$ cat config.mk
export PLATFORM = ihp-sg13g2
export DESIGN_NAME = apb_master
export DESIGN_NICKNAME = d
export VERILOG_FILES = /design/src/rtl/apb_pkg.sv /design/src/rtl/apb_timeout_counter.sv /design/src/rtl/apb_master.sv
export SDC_FILE = /design/constraint.sdc
export NUM_CORES = 1
export LEC_CHECK = 0
export ABC_CLOCK_PERIOD_IN_PS = 2000
export BUFFER_PORTS_ARGS = -buffer_cell sg13g2_buf_1
export CAP_MARGIN = 5
export CORE_MARGIN = 22
export CORE_UTILIZATION = 53
export DETAILED_ROUTE_END_ITERATION = 8
export GPL_TIMING_DRIVEN = 0
export PLACE_DENSITY = 0.86
export SLEW_MARGIN = 15
export SYNTH_ARGS = -nofsm -noshare
export SYNTH_HDL_FRONTEND = slang
export SYNTH_SLANG_ARGS = --single-unit
$ cat constraint.sdc
create_clock -name pclk -period 2 [get_ports pclk]
set_input_delay 0.6 -clock pclk [delete_from_list [all_inputs] [get_ports pclk]]
set_output_delay 0.6 -clock pclk [all_outputs]
set_load 0.05 [all_outputs]
$ cat src/rtl/apb_pkg.sv
// Shared APB definitions for the requester and the slave memory.
// Holds the state encoding, default bus widths and the address limit.
// Also provides the timeout counter width helper.
package apb_pkg;

  // Transfer phase encoding shared by requester and slave
  typedef enum logic [1:0] {
    IDLE   = 2'd0,
    SETUP  = 2'd1,
    ACCESS = 2'd2
  } apb_state_e;

  localparam int DEFAULT_DATA_WIDTH = 8;
  localparam int DEFAULT_ADDR_WIDTH = 8;
  localparam int UPPER_ADDR_LIMIT   = 200;

  // Bits needed to hold TIMEOUT_CYCLES-1, never less than one bit
  function automatic int timeout_cnt_width(input int timeout_cycles);
    return (timeout_cycles > 1) ? $clog2(timeout_cycles) : 1;
  endfunction

endpackage

$ cat src/rtl/apb_timeout_counter.sv
// Counts ACCESS cycles spent with pready low and flags the terminating cycle.
// Latency: timeout_hit is combinational on pready and the registered count.
// Backpressure: none; the counter saturates at the terminating count.
module apb_timeout_counter
  import apb_pkg::*;
#(
  parameter int TIMEOUT_CYCLES = 16
) (
  input  logic clk,
  input  logic rst,
  input  logic clear,
  input  logic enable,
  input  logic pready,
  output logic timeout_hit
);

  localparam int CNT_W = timeout_cnt_width(TIMEOUT_CYCLES);
  localparam logic [CNT_W-1:0] CNT_LAST =
    CNT_W'((TIMEOUT_CYCLES > 0) ? (TIMEOUT_CYCLES - 1) : 0);
  localparam bit TIMEOUT_EN = (TIMEOUT_CYCLES != 0);

  logic [CNT_W-1:0] count_q;
  logic [CNT_W-1:0] count_d;

  // A ready slave always wins over the timeout on the same cycle
  assign timeout_hit = TIMEOUT_EN && !pready && (count_q == CNT_LAST);

  // Next count: clear on ACCESS entry, step only while waiting, hold at the limit
  always_comb begin
    count_d = count_q;
    if (clear) begin
      count_d = '0;
    end else if (TIMEOUT_EN && enable && !pready && !timeout_hit) begin
      count_d = count_q + CNT_W'(1);
    end
  end

  // Count register with synchronous reset
  always_ff @(posedge clk) begin
    if (rst) begin
      count_q <= '0;
    end else begin
      count_q <= count_d;
    end
  end

endmodule

$ cat src/rtl/apb_master.sv
// APB requester: one command per SETUP/ACCESS transfer, back-to-back capable.
// Latency: 2 cycles minimum plus one per wait state; response one cycle after completion.
// Backpressure: cmd_ready low during SETUP and waiting ACCESS; response cannot be stalled.
module apb_master
  import apb_pkg::*;
#(
  parameter int DATA_WIDTH     = DEFAULT_DATA_WIDTH,
  parameter int ADDR_WIDTH     = DEFAULT_ADDR_WIDTH,
  parameter int TIMEOUT_CYCLES = 16
) (
  input  logic                  pclk,
  input  logic                  preset,
  input  logic                  cmd_valid,
  output logic                  cmd_ready,
  input  logic                  cmd_write,
  input  logic [ADDR_WIDTH-1:0] cmd_addr,
  input  logic [DATA_WIDTH-1:0] cmd_wdata,
  output logic                  rsp_valid,
  output logic [DATA_WIDTH-1:0] rsp_rdata,
  output logic                  rsp_err,
  output logic                  rsp_timeout,
  output logic                  psel,
  output logic                  penable,
  output logic                  pwrite,
  output logic [ADDR_WIDTH-1:0] paddr,
  output logic [DATA_WIDTH-1:0] pwdata,
  input  logic [DATA_WIDTH-1:0] prdata,
  input  logic                  pready,
  input  logic                  pslverr
);

  apb_state_e            state_q;
  logic                  pwrite_q;
  logic [ADDR_WIDTH-1:0] paddr_q;
  logic [DATA_WIDTH-1:0] pwdata_q;
  logic                  rsp_valid_q;
  logic [DATA_WIDTH-1:0] rsp_rdata_q;
  logic                  rsp_err_q;
  logic                  rsp_timeout_q;

  logic timeout_hit;
  logic done;
  logic accept;
  logic in_access;

  assign in_access = (state_q == ACCESS);
  assign done      = in_access && (pready || timeout_hit);
  assign cmd_ready = (state_q == IDLE) || done;
  assign accept    = cmd_valid && cmd_ready;

  // Bus strobes come straight from the state flop so the slave sees no input path
  assign psel    = (state_q != IDLE);
  assign penable = in_access;

  assign pwrite      = pwrite_q;
  assign paddr       = paddr_q;
  assign pwdata      = pwdata_q;
  assign rsp_valid   = rsp_valid_q;
  assign rsp_rdata   = rsp_rdata_q;
  assign rsp_err     = rsp_err_q;
  assign rsp_timeout = rsp_timeout_q;

  apb_timeout_counter #(
    .TIMEOUT_CYCLES(TIMEOUT_CYCLES)
  ) u_timeout (
    .clk        (pclk),
    .rst        (preset),
    .clear      (state_q == SETUP),
    .enable     (in_access),
    .pready     (pready),
    .timeout_hit(timeout_hit)
  );

  // Transfer FSM with command capture and the one-cycle response register
  always_ff @(posedge pclk) begin
    if (preset) begin
      state_q       <= IDLE;
      pwrite_q      <= 1'b0;
      paddr_q       <= '0;
      pwdata_q      <= '0;
      rsp_valid_q   <= 1'b0;
      rsp_rdata_q   <= '0;
      rsp_err_q     <= 1'b0;
      rsp_timeout_q <= 1'b0;
    end else begin
      rsp_valid_q   <= 1'b0;
      rsp_rdata_q   <= '0;
      rsp_err_q     <= 1'b0;
      rsp_timeout_q <= 1'b0;

      if (accept) begin
        pwrite_q <= cmd_write;
        paddr_q  <= cmd_addr;
        pwdata_q <= cmd_wdata;
      end

      case (state_q)
        IDLE: begin
          if (accept) begin
            state_q <= SETUP;
          end
        end
        SETUP: begin
          state_q <= ACCESS;
        end
        ACCESS: begin
          if (done) begin
            rsp_valid_q   <= 1'b1;
            // pslverr only counts on a ready cycle; timeout_hit is already false then
            rsp_err_q     <= (pready && pslverr) || timeout_hit;
            rsp_timeout_q <= timeout_hit;
            rsp_rdata_q   <= (!pwrite_q && pready && !pslverr) ? prdata : '0;
            state_q       <= accept ? SETUP : IDLE;
          end
        end
        default: begin
          state_q <= IDLE;
        end
      endcase
    end
  end

endmodule

==> reports/qor.log, run 1 <==
INFO  synth          netlist_instances=144
INFO  clocking       worst_skew_pair.late_latency=220ps
INFO  grt            antenna_found_initial=0
INFO  placement      gp_routability_congestion=0.573
INFO  die            design.core.area=4870squm
INFO  synth          syn-cell-area=2720squm
INFO  die            initial_core_util=55.9%
INFO  timing         fin_crit_sh=93.3%
INFO  clocking       post_cts.repair.setup_buffers=0
INFO  power          total_leakage_power=95.3nW
INFO  placement      detailedPlacementHpwl=4.39mm
INFO  routing        finalWirelength=5.25mm
INFO  die            floorplan.io_pins=61
INFO  routing        drt_iter0_markers=69
INFO  synth          synth_top_area_share=61.2%
INFO  critical_path  cp_data_required_time=1400ps
INFO  timing         fin_worst_skew=1.29ps
INFO  clocking       clk_transition_reported_paths=40ps
INFO  timing         max_slew.worst_pin.slew=358ps
INFO  critical_path  critical_path.endpoint_type=output pin
INFO  critical_path  crit_path_max_fanout=6
INFO  critical_path  classification_of_the_worst_setup_path=primary input to output pin
INFO  routing        vias=1193
INFO  routing        vias_per_cell=4.62
INFO  die            placement_rows=18
INFO  status         outcome=finished, final reports clean
INFO  critical_path  timing.critical_path.arrival=1270ps
INFO  routing        final_antenna_net_count=0
INFO  grt            first_global_vias=1285
INFO  synth          synth.area.top_cells=dfrbpq_1 (61%), nand2_1 (7.2%), a21oi_2 (5.9%)
INFO  routing        drc_errors=0
INFO  timing         timing.final.crit_period=1870ps
INFO  synth          yosys.cell_types.count=22
INFO  synth          synth-seq-area-share=61.2%
INFO  cells_and_area n_antenna_cell=0
INFO  clocking       cts_root_buffer=buf_4
INFO  die            total_die_area=13400squm
INFO  power          power.ir.vdd_worst=2670uV
INFO  timing         max_slew_margin=85.7%
INFO  routing        firstDrtPassIters=4
INFO  cells_and_area layout.area.seq=1670squm
INFO  timing         final_report_max_slew_violation_count=0
INFO  timing         setup-violations-final=0
INFO  critical_path  critPathLaunchType=primary input
INFO  clocking       cts_tree=built
INFO  timing         hold_viol_final=0
INFO  clocking       hold_buffers=0
INFO  grt            grt_pass1_wl=8.36mm
INFO  clocking       cts_sinks=34
INFO  timing         setup_tns=0ps
INFO  clocking       numCtsBuffers=9
INFO  cells_and_area layout-drive-gt1-share=13.2%
INFO  grt            groute.usage.overall=5.82%
INFO  synth          synth.top_cells.by_count=dfrbpq_1 (34), nand2_1 (27), a21oi_1 (14), and2_1 (12), a21oi_2 (11)
INFO  synth          synth_seq_cells=34
INFO  cells_and_area utilization=74.0%
INFO  clocking       cts_max_path_buffers=2
INFO  cells_and_area n_fill_cell=231
INFO  die            die_w=116um
INFO  power          power.density_cell_area=394nW/um^2
INFO  job            max_cap_violations=0
INFO  timing         max_fanout_violation_count=0
INFO  cells_and_area area_growth=32.4%
INFO  clocking       cts_resized=0
INFO  synth          postSynth.topFlopCell=dfrbpq_1
INFO  cells_and_area design.final.nets=284
INFO  cells_and_area multi_input_comb_area=958squm
INFO  synth          yosysWarningCount=1
INFO  timing         grt_setup_unrepaired=no
INFO  timing         maxClockFrequency=536MHz
INFO  clocking       cts-htree-levels=3
INFO  synth          syn_avg_cell_area=18.9squm
INFO  grt            largest_net_degree_at_the_start_of_global_routing=9
INFO  synth          synth_area_leader_cell=dfrbpq_1
INFO  placement      port-buffer-count=59
INFO  hold_path      timing.hold.worst.class=flop to flop
INFO  routing        drt-wirelength-per-cell=20.4um
INFO  grt            grt-ovfl-total=0
INFO  synth          yosysMostFrequentCell=dfrbpq_1
INFO  die            die_y=116um
INFO  die            tapcells=0
==> where the power goes <==
part / internal, W / switching (W)
clock network: 0.000173 / 0.000153
registers: 0.000948 / 0.00000761
logic: 0.0000411 / 0.0000977
==> area by class of cell <==
| class | instances | share of cell area (%) |
|---|---|---|
| tie | 34 | 6.85 |
| multi-input combinational | 100 | 26.6 |
| sequential | 34 | 46.2 |
| inverter | 3 | 0.453 |
| clock inverter | 6 | 0.906 |
| timing repair buffer | 66 | 13.3 |
| buffer | 6 | 2.06 |
| clock buffer | 9 | 3.63 |
==> cells in the final DEF (no fill, tap or decap), drive strengths merged, types with 4 or more instances in the layout <==
master | netlist | routed
buf | 6 | 81
a21oi | 25 | 25
inv | 3 | 9
tiehi | 1 | 34
and2 | 12 | 12
nor4 | 4 | 4
dfrbpq | 34 | 34
nand2 | 37 | 37
nor2 | 7 | 7
==> metrics by stage <==
stage	instances	setup slack [ps]	area [sq um]	total power, W	hold slack (ps)
2_1_floorplan	177	324	2960	0.00106	288
3_3_place_gp	236	141	3390	0.00110	284
3_5_place_dp	243	91.2	3440	0.00111	285
4_1_cts	258	126	3600	0.00143	296
5_1_grt	258	19.4	3600	0.00147	312
6_report	258	135	3600	0.00142	294
==> cell families (layout without fill, tap and decap cells) <==
kind of cell | Yosys count | after routing | share of synthesized area (%)
AND/OR/NAND/NOR | 70 | 70 | 22.5
AO/OA/AOI/OAI | 30 | 30 | 12.7
buffers and inverters | 9 | 90 | 3.33
other | 1 | 34 | 0.267
flip-flops | 34 | 34 | 61.2
==> state kept, by name, summed over array words and instances (netlist names) <==
register,count
paddr,8
pwdata,8
rsp_rdata,8
u_timeout.count_q,4
state_q,2
pwrite,1
rsp_err,1
rsp_timeout,1
rsp_valid,1
==> worst max-delay path: stages <==
cell and delay, ps:
buf_1 100, nor2b_1 180, and2_1 170, nor2_1 40, buf_1 180
==> routing by layer <==
layer	up-vias	GRT usage (%)	wire [um]
Metal2	487	14.8	2770
Metal1	698	-	-
Metal4	0	0.0700	44
Metal3	8	9.12	2440
Metal5	-	0	0
==> worst paths after layout <==
kind,end,slack [ps],cells after the start,startpoint
hold reg to reg,pwdata[3]$_SDFFE_PP0P_,290,2,pwdata[3]$_SDFFE_PP0P_
hold / removal,pwdata[3]$_SDFFE_PP0P_,290,2,pwdata[3]$_SDFFE_PP0P_
setup / recovery,cmd_ready,130,5,pready
setup reg to reg,paddr[6]$_SDFFE_PP0P_,390,9,state_q[1]$_SDFFE_PP0P_
Note: power is estimated with default switching activity, not from simulation.
==> run 2: changes to the inputs <==
--- a/config.mk
+++ b/config.mk
@@ -8,11 +8,14 @@
 export ABC_CLOCK_PERIOD_IN_PS = 2000
 export BUFFER_PORTS_ARGS = -buffer_cell sg13g2_buf_1
 export CAP_MARGIN = 5
+export CELL_PAD_IN_SITES_DETAIL_PLACEMENT = 1
+export CELL_PAD_IN_SITES_GLOBAL_PLACEMENT = 2
+export CORE_ASPECT_RATIO = 0.7
 export CORE_MARGIN = 22
-export CORE_UTILIZATION = 53
+export CORE_UTILIZATION = 34
 export DETAILED_ROUTE_END_ITERATION = 8
 export GPL_TIMING_DRIVEN = 0
-export PLACE_DENSITY = 0.86
+export PLACE_DENSITY_LB_ADDON = 0.1
 export SLEW_MARGIN = 15
 export SYNTH_ARGS = -nofsm -noshare
 export SYNTH_HDL_FRONTEND = slang
==> run 2 against run 1 <==
  * Sequential share of layout area decreased by 0.39 points
  * Sequential power about the same
  * Clock-buffer cell count did not move
  * Cell count rose by 1.6%
  * First-iteration DRC count is 51% lower
  * Maximum frequency down 1.9%
  * Utilization fell by 27 points
  * Critical endpoint unchanged
  * Highest routed layer unchanged
==> reports/qor.log, run 2 (synthesized netlist as in run 1, its figures left out) <==
INFO  hold_path      hp-start=pwdata[7]$_SDFFE_PP0P_
INFO  routing        dr_wl_metal4=18um [-59%]
INFO  clocking       hold_buffers=0 [unchanged]
INFO  placement      port-buffer-count=59 [unchanged]
INFO  power          clkPwrFrac=23.4% [+0.4 points]
INFO  hold_path      timing.hold.worst.class=flop to flop
INFO  clocking       post_cts.repair.setup_buffers=0 [unchanged]
INFO  timing         setup-violations-final=0 [unchanged]
INFO  power          total_switching_power=0.000269W [+4.1%]
INFO  routing        detailed_routing_wirelength_on_metal2=3.78mm [+36%]
INFO  clocking       cts_max_path_buffers=2 [unchanged]
INFO  critical_path  cp_slowest_stage_delay=200ps [+20 ps]
INFO  cells_and_area n_fill_cell=555 [+140%]
INFO  clocking       cts_resized=0 [unchanged]
INFO  critical_path  critPathLaunchType=primary input
INFO  critical_path  reg2reg_from=state_q[1]$_SDFFE_PP0P_
INFO  critical_path  critical_path_cell_by_cell=buf_1, nor2b_1, and2_1, nor2_1, buf_1
INFO  routing        final_antenna_net_count=0 [unchanged]
INFO  clocking       cts_sinks=34 [unchanged]
INFO  die            die_y=119um [+2.8%]
INFO  power          power.sequential.fraction=66.7% [-0.6 points]
INFO  critical_path  cp-startpoint=pready
INFO  critical_path  cp_data_required_time=1400ps [about the same]
INFO  critical_path  classification_of_the_worst_setup_path=primary input to output pin
INFO  cells_and_area stdcell_area=3630squm [+0.86%]
INFO  clocking       worst_skew_pair.late_latency=220ps [about the same]
INFO  placement      dpl-instance-area=3440squm [unchanged]
INFO  power          power.density_cell_area=394nW/um^2 [-0.10%]
INFO  grt            grt-ovfl-total=0 [unchanged]
INFO  timing         fin_crit_sh=95.0% [+1.8 points]
INFO  die            design.core.area=7650squm [+57%]
INFO  timing         hold_viol_final=0 [unchanged]
INFO  power          comb_power_share=9.9% [about the same]
INFO  clocking       cts_tree=built
INFO  power          internal_pwr_total=0.00116W [about the same]
INFO  critical_path  crit_path_max_fanout=6 [unchanged]
INFO  critical_path  path_common_cell=buf_1
INFO  routing        firstDrtPassIters=4 [unchanged]
INFO  routing        finalWirelength=6.40mm [+22%]
INFO  timing         timing.final.crit_period=1900ps [+35.3 ps]
INFO  power          power.ir.vdd_worst=2240uV [-16%]
INFO  cells_and_area layout-drive-gt1-share=13.4% [+0.18 points]
INFO  placement      detailedPlacementHpwl=5.16mm [+18%]
INFO  hold_path      timing.hold.worst_path_depth=2 [unchanged]
INFO  die            initial_core_util=35.6% [-20 points]
INFO  job            max_cap_violations=0 [unchanged]
INFO  timing         setup_tns=0ps [unchanged]
INFO  cells_and_area design.final.nets=288 [+1.4%]
INFO  die            tapcells=0 [unchanged]
INFO  clocking       cts_root_buffer=buf_4
INFO  cells_and_area layout.area.seq=1670squm [unchanged]
INFO  timing         max_slew_margin=86.7% [+0.94 points]
INFO  grt            largest_net_degree_at_the_start_of_global_routing=9 [unchanged]
INFO  cells_and_area multi_input_comb_area=958squm [unchanged]
INFO  die            placement_rows=19 [+1]
INFO  timing         grt_setup_unrepaired=no
INFO  cells_and_area n_antenna_cell=0 [unchanged]
INFO  routing        drt-wirelength-per-cell=24.4um [+20%]
INFO  timing         max_slew.worst_pin.slew=334ps [-23.5 ps]
INFO  routing        vias=1253 [+5.0%]
INFO  power          power_switching_share=18.8% [+0.61 points]
INFO  grt            grt_pass1_wl=9.71mm [+16%]
INFO  critical_path  crit_path_top_delay_cell=nor2b_1
INFO  timing         fin_worst_skew=7.75ps [+6.46 ps]
INFO  clocking       cts-htree-levels=3 [unchanged]
INFO  routing        drc_errors=0 [unchanged]
INFO  routing        vias_per_cell=4.78 [+3.4%]
INFO  routing        drt_iter0_markers=34 [-51%]
INFO  grt            first_global_vias=1404 [+9.3%]
INFO  critical_path  critical_path.endpoint_type=output pin
INFO  die            die_w=151um [+30%]
INFO  clocking       numCtsBuffers=9 [unchanged]
INFO  power          total_leakage_power=237nW [+150%]
INFO  critical_path  worst_reg_to_reg_cells=9 [unchanged]
INFO  timing         maxClockFrequency=526MHz [-1.9%]
INFO  timing         max_fanout_violation_count=0 [unchanged]
INFO  clocking       clk_transition_reported_paths=40ps [about the same]
INFO  die            total_die_area=17900squm [+34%]
INFO  die            floorplan.io_pins=61 [unchanged]
INFO  routing        route.metal3.wl=2.60mm [+6.6%]
INFO  cells_and_area area_growth=33.5%
INFO  placement      gp_routability_congestion=0.525 [-8.5%]
INFO  grt            groute.usage.overall=5.17% [-0.64 points]
INFO  timing         final_report_max_slew_violation_count=0 [unchanged]
INFO  grt            antenna_found_initial=0 [unchanged]
INFO  status         outcome=finished, final reports clean
INFO  cells_and_area final_common_cell=buf_1
INFO  cells_and_area utilization=47.5% [-27 points]
INFO  critical_path  timing.critical_path.arrival=1300ps [+30 ps]
INFO  cells_and_area most_frequent_cells_in_the_layout=buf_1 (72), dfrbpq_1 (34), tiehi (34)
run 2: metrics by stage:
stage / setup slack [ps] / std cells / hold slack (ps) / total power [W]
4_1_cts: 71.9 / 258 / 311 / 0.00145
2_1_floorplan: 324 / 177 / 288 / 0.00106
3_5_place_dp: 21.0 / 243 / 297 / 0.00111
6_report: 99.7 / 262 / 307 / 0.00143
5_1_grt: 28.8 / 262 / 319 / 0.00149
3_3_place_gp: 128 / 236 / 286 / 0.00110
run 2: power groups by stage:
| stage | clock [W] | sequential [W] | combinational, W |
|---|---|---|---|
| 3_3_place_gp | 0 | 0.000967 | 0.000133 |
| 2_1_floorplan | 0 | 0.00100 | 0.0000602 |
| 6_report | 0.000334 | 0.000955 | 0.000142 |
| 5_1_grt | 0.000374 | 0.000956 | 0.000157 |
| 4_1_cts | 0.000351 | 0.000955 | 0.000143 |
| 3_5_place_dp | 0 | 0.000966 | 0.000143 |
run 2: critical path: cells and delay by family:
family / cells / cell delay, ps
AND/OR/NAND/NOR: 3 / 410
buffers and inverters: 2 / 290
run 2: final cells by class:
class | count | area share [%]
Tie cell | 34 | 6.79
Sequential cell | 34 | 45.8
Clock buffer | 9 | 3.59
Clock inverter | 6 | 0.899
Multi-Input combinational cell | 100 | 26.4
Timing Repair Buffer | 70 | 14.0
Buffer | 6 | 2.05
Inverter | 3 | 0.449
run 2: path summary, 6_finish.rpt:
check,to,slack [ps]
worst min-delay path,pwdata[7]$_SDFFE_PP0P_,310
worst max-delay path,cmd_ready,100
worst max register to register,paddr[5]$_SDFFE_PP0P_,350
worst min register to register,pwdata[7]$_SDFFE_PP0P_,310
run 2: metal layers:
layer / share of wire, % / GRT usage, % / vias to the layer above
Metal1: - / - / 705
Metal2: 59 / 13.5 / 544
Metal3: 41 / 7.82 / 4
Metal4: 0.28 / 0 / 0
Metal5: 0 / 0 / -
==> run 3: changes to the inputs <==
--- a/config.mk
+++ b/config.mk
@@ -5,7 +5,7 @@
 export SDC_FILE = /design/constraint.sdc
 export NUM_CORES = 1
 export LEC_CHECK = 0
-export ABC_CLOCK_PERIOD_IN_PS = 2000
+export ABC_CLOCK_PERIOD_IN_PS = 2280
 export BUFFER_PORTS_ARGS = -buffer_cell sg13g2_buf_1
 export CAP_MARGIN = 5
 export CELL_PAD_IN_SITES_DETAIL_PLACEMENT = 1
==> constraint.sdc (replaced) <==
create_clock -name pclk -period 2.28 [get_ports pclk]
set_input_delay 0.684 -clock pclk [delete_from_list [all_inputs] [get_ports pclk]]
set_output_delay 0.684 -clock pclk [all_outputs]
set_load 0.05 [all_outputs]
==> run 3 against run 2 <==
  * Sequential power is 12% lower
  * Sequential share of layout area is 0.39 points higher
  * Utilization is 0.40 points lower
  * Combinational power is 13% lower
  * Register-to-register slack better by 280 ps
  * Clock-buffer cell count stayed put
  * Highest routed layer unchanged
  * Clock skew hardly changed
  * Worst hold slack worse by 2.4 ps
  * Setup slack better by 100 ps
==> reports/qor.log, run 3 (synthesized netlist as in run 1, its figures left out) <==
INFO  routing        finalWirelength=6.31mm [-1.3%]
INFO  cells_and_area design.final.nets=284 [-1.4%]
INFO  power          power.ir.vdd_worst=2010uV [-10%]
INFO  timing         postLayoutSetupSlackWorst=205ps [+105 ps]
INFO  die            die_y=119um [unchanged]
INFO  critical_path  crit_path_max_fanout=6 [unchanged]
INFO  clocking       cts-htree-levels=3 [unchanged]
INFO  status         outcome=finished, final reports clean
INFO  critical_path  classification_of_the_worst_setup_path=primary input to output pin
INFO  power          power.density_cell_area=348nW/um^2 [-12%]
INFO  power          total_leakage_power=240nW [+1.1%]
INFO  placement      detailedPlacementHpwl=5.16mm [unchanged]
INFO  grt            grt_pass1_wl=9.71mm [unchanged]
INFO  cells_and_area n_antenna_cell=0 [unchanged]
INFO  timing         final_report_max_slew_violation_count=0 [unchanged]
INFO  hold_path      hp-start=pwdata[3]$_SDFFE_PP0P_
INFO  die            floorplan.io_pins=61 [unchanged]
INFO  routing        drt_iter0_markers=36 [+5.9%]
INFO  critical_path  timing.critical_path.arrival=1390ps [+90 ps]
INFO  timing         max_fanout_violation_count=0 [unchanged]
INFO  power          total_switching_power=0.000235W [-12%]
INFO  die            placement_rows=19 [unchanged]
INFO  placement      gp_routability_congestion=0.525 [unchanged]
INFO  timing         fin_worst_skew=7.64ps [-0.108 ps]
INFO  routing        vias_per_cell=4.76 [-0.56%]
INFO  job            max_cap_violations=0 [unchanged]
INFO  critical_path  reg2reg_from=state_q[1]$_SDFFE_PP0P_
INFO  cells_and_area layout-drive-gt1-share=13.2% [-0.18 points]
INFO  clocking       cts_resized=0 [unchanged]
INFO  timing         fin_crit_sh=91.0%
INFO  grt            grt-ovfl-total=0 [unchanged]
INFO  routing        drc_errors=0 [unchanged]
INFO  critical_path  critical_path.endpoint_type=output pin
INFO  clocking       cts_root_buffer=buf_4
INFO  power          comb_power_share=9.9% [about the same]
INFO  critical_path  cp-startpoint=pready
INFO  critical_path  crit-reg2reg-capture=paddr[5]$_SDFFE_PP0P_
INFO  cells_and_area multi_input_comb_area=958squm [unchanged]
INFO  critical_path  critPathLaunchType=primary input
INFO  hold_path      timing.hold.worst.class=flop to flop
INFO  timing         setup_tns=0ps [unchanged]
INFO  power          clkPwrFrac=23.3% [about the same]
INFO  power          power.sequential.fraction=66.8% [about the same]
INFO  timing         max_slew.worst_pin.slew=385ps [+51.3 ps]
INFO  timing         grt_setup_unrepaired=no
INFO  critical_path  endpoint=cmd_ready
INFO  power          internal_pwr_total=0.00102W [-12%]
INFO  clocking       numCtsBuffers=9 [unchanged]
INFO  routing        vias=1227 [-2.1%]
INFO  routing        final_antenna_net_count=0 [unchanged]
INFO  timing         maxClockFrequency=482MHz
INFO  placement      port-buffer-count=59 [unchanged]
INFO  timing         setup-violations-final=0 [unchanged]
INFO  placement      pre_cts_slack=201ps [+180 ps]
INFO  die            design.core.area=7650squm [unchanged]
INFO  grt            groute.usage.overall=5.17% [unchanged]
INFO  die            die_w=151um [unchanged]
INFO  die            tapcells=0 [unchanged]
INFO  grt            largest_net_degree_at_the_start_of_global_routing=9 [unchanged]
INFO  power          power_switching_share=18.7% [-0.037 points]
INFO  clocking       worst_skew_pair.late_latency=220ps [about the same]
INFO  clocking       hold_buffers=0 [unchanged]
INFO  critical_path  timing.reg2reg.setup_slack=630ps [+280 ps]
INFO  clocking       cts_sinks=34 [unchanged]
INFO  timing         max_slew_margin=84.6% [-2.0 points]
INFO  clocking       clk_transition_reported_paths=40ps [about the same]
INFO  timing         hold_viol_final=0 [unchanged]
INFO  timing         timing.final.crit_period=2080ps
INFO  cells_and_area most_frequent_cells_in_the_layout=buf_1 (69), dfrbpq_1 (34), tiehi (34)
INFO  cells_and_area layout.area.seq=1670squm [unchanged]
INFO  clocking       post_cts.repair.setup_buffers=0 [unchanged]
INFO  cells_and_area final_common_cell=buf_1
INFO  critical_path  worst_reg_to_reg_cells=9 [unchanged]
INFO  cells_and_area area_growth=32.4%
INFO  die            total_die_area=17900squm [unchanged]
INFO  grt            antenna_found_initial=0 [unchanged]
INFO  die            initial_core_util=35.6% [unchanged]
INFO  clocking       cts_max_path_buffers=2 [unchanged]
INFO  grt            first_global_vias=1404 [unchanged]
INFO  routing        drt-wirelength-per-cell=24.5um [+0.23%]
INFO  routing        firstDrtPassIters=4 [unchanged]
INFO  cells_and_area n_fill_cell=552 [-0.54%]
INFO  critical_path  cp_data_required_time=1600ps [+200 ps]
INFO  clocking       cts_tree=built
## run 3: cell types whose count changed in the layout (fill, tap and decap cells not counted)
cell and delta:
buf_1 -3, buf_2 -1
## run 3: power groups by stage
stage / registers [W] / logic [W] / clock network (W)
final: 0.000838 / 0.000124 / 0.000293
after CTS: 0.000838 / 0.000126 / 0.000308
after floorplan: 0.000878 / 0.0000528 / 0
after detailed placement: 0.000848 / 0.000126 / 0
after global placement: 0.000849 / 0.000117 / 0
after global routing: 0.000839 / 0.000138 / 0.000328
## run 3: per-stage QoR
step / utilization, % / hold slack, ps / total power [W] / cell area [sq um] / cells
2_1_floorplan: - / 288 / 0.000930 / 2960 / 177
3_3_place_gp: 44.3 / 286 / 0.000965 / 3390 / 236
3_5_place_dp: 45.0 / 297 / 0.000973 / 3440 / 243
4_1_cts: 47.1 / 311 / 0.00127 / 3600 / 258
5_1_grt: 47.1 / 319 / 0.00130 / 3600 / 258
6_report: 47.1 / 304 / 0.00126 / 3600 / 258
## run 3: metal layers
metal / vias up / track usage (%) / wire length, um
Metal5: - / 0 / 0
Metal1: 696 / - / -
Metal3: 7 / 7.82 / 2530
Metal2: 524 / 13.5 / 3770
Metal4: 0 / 0 / 11
## run 3: area by class of cell
type / count / area share, %
clock inverters: 6 / 0.906
tie cells: 34 / 6.85
repair buffers: 66 / 13.3
flip-flops and latches: 34 / 46.2
clock buffers: 9 / 3.63
plain buffers: 6 / 2.06
inverters: 3 / 0.453
multi-input cells: 100 / 26.6
## run 3: worst min path at each step
stage,endpoint,cells past startpoint
3_3_place_gp,pwdata[4]$_SDFFE_PP0P_,2
4_1_cts,pwdata[7]$_SDFFE_PP0P_,2
5_1_grt,pwdata[0]$_SDFFE_PP0P_,2
3_5_place_dp,paddr[6]$_SDFFE_PP0P_,2
6_report,pwdata[3]$_SDFFE_PP0P_,2
2_1_floorplan,u_timeout.count_q[2]$_SDFFE_PP0P_,2
## run 3: worst max-delay path, stage by stage
cell     delay, ps
buf_1          100
nor2b_1        200
and2_1         170
nor2_1          50
buf_1          190
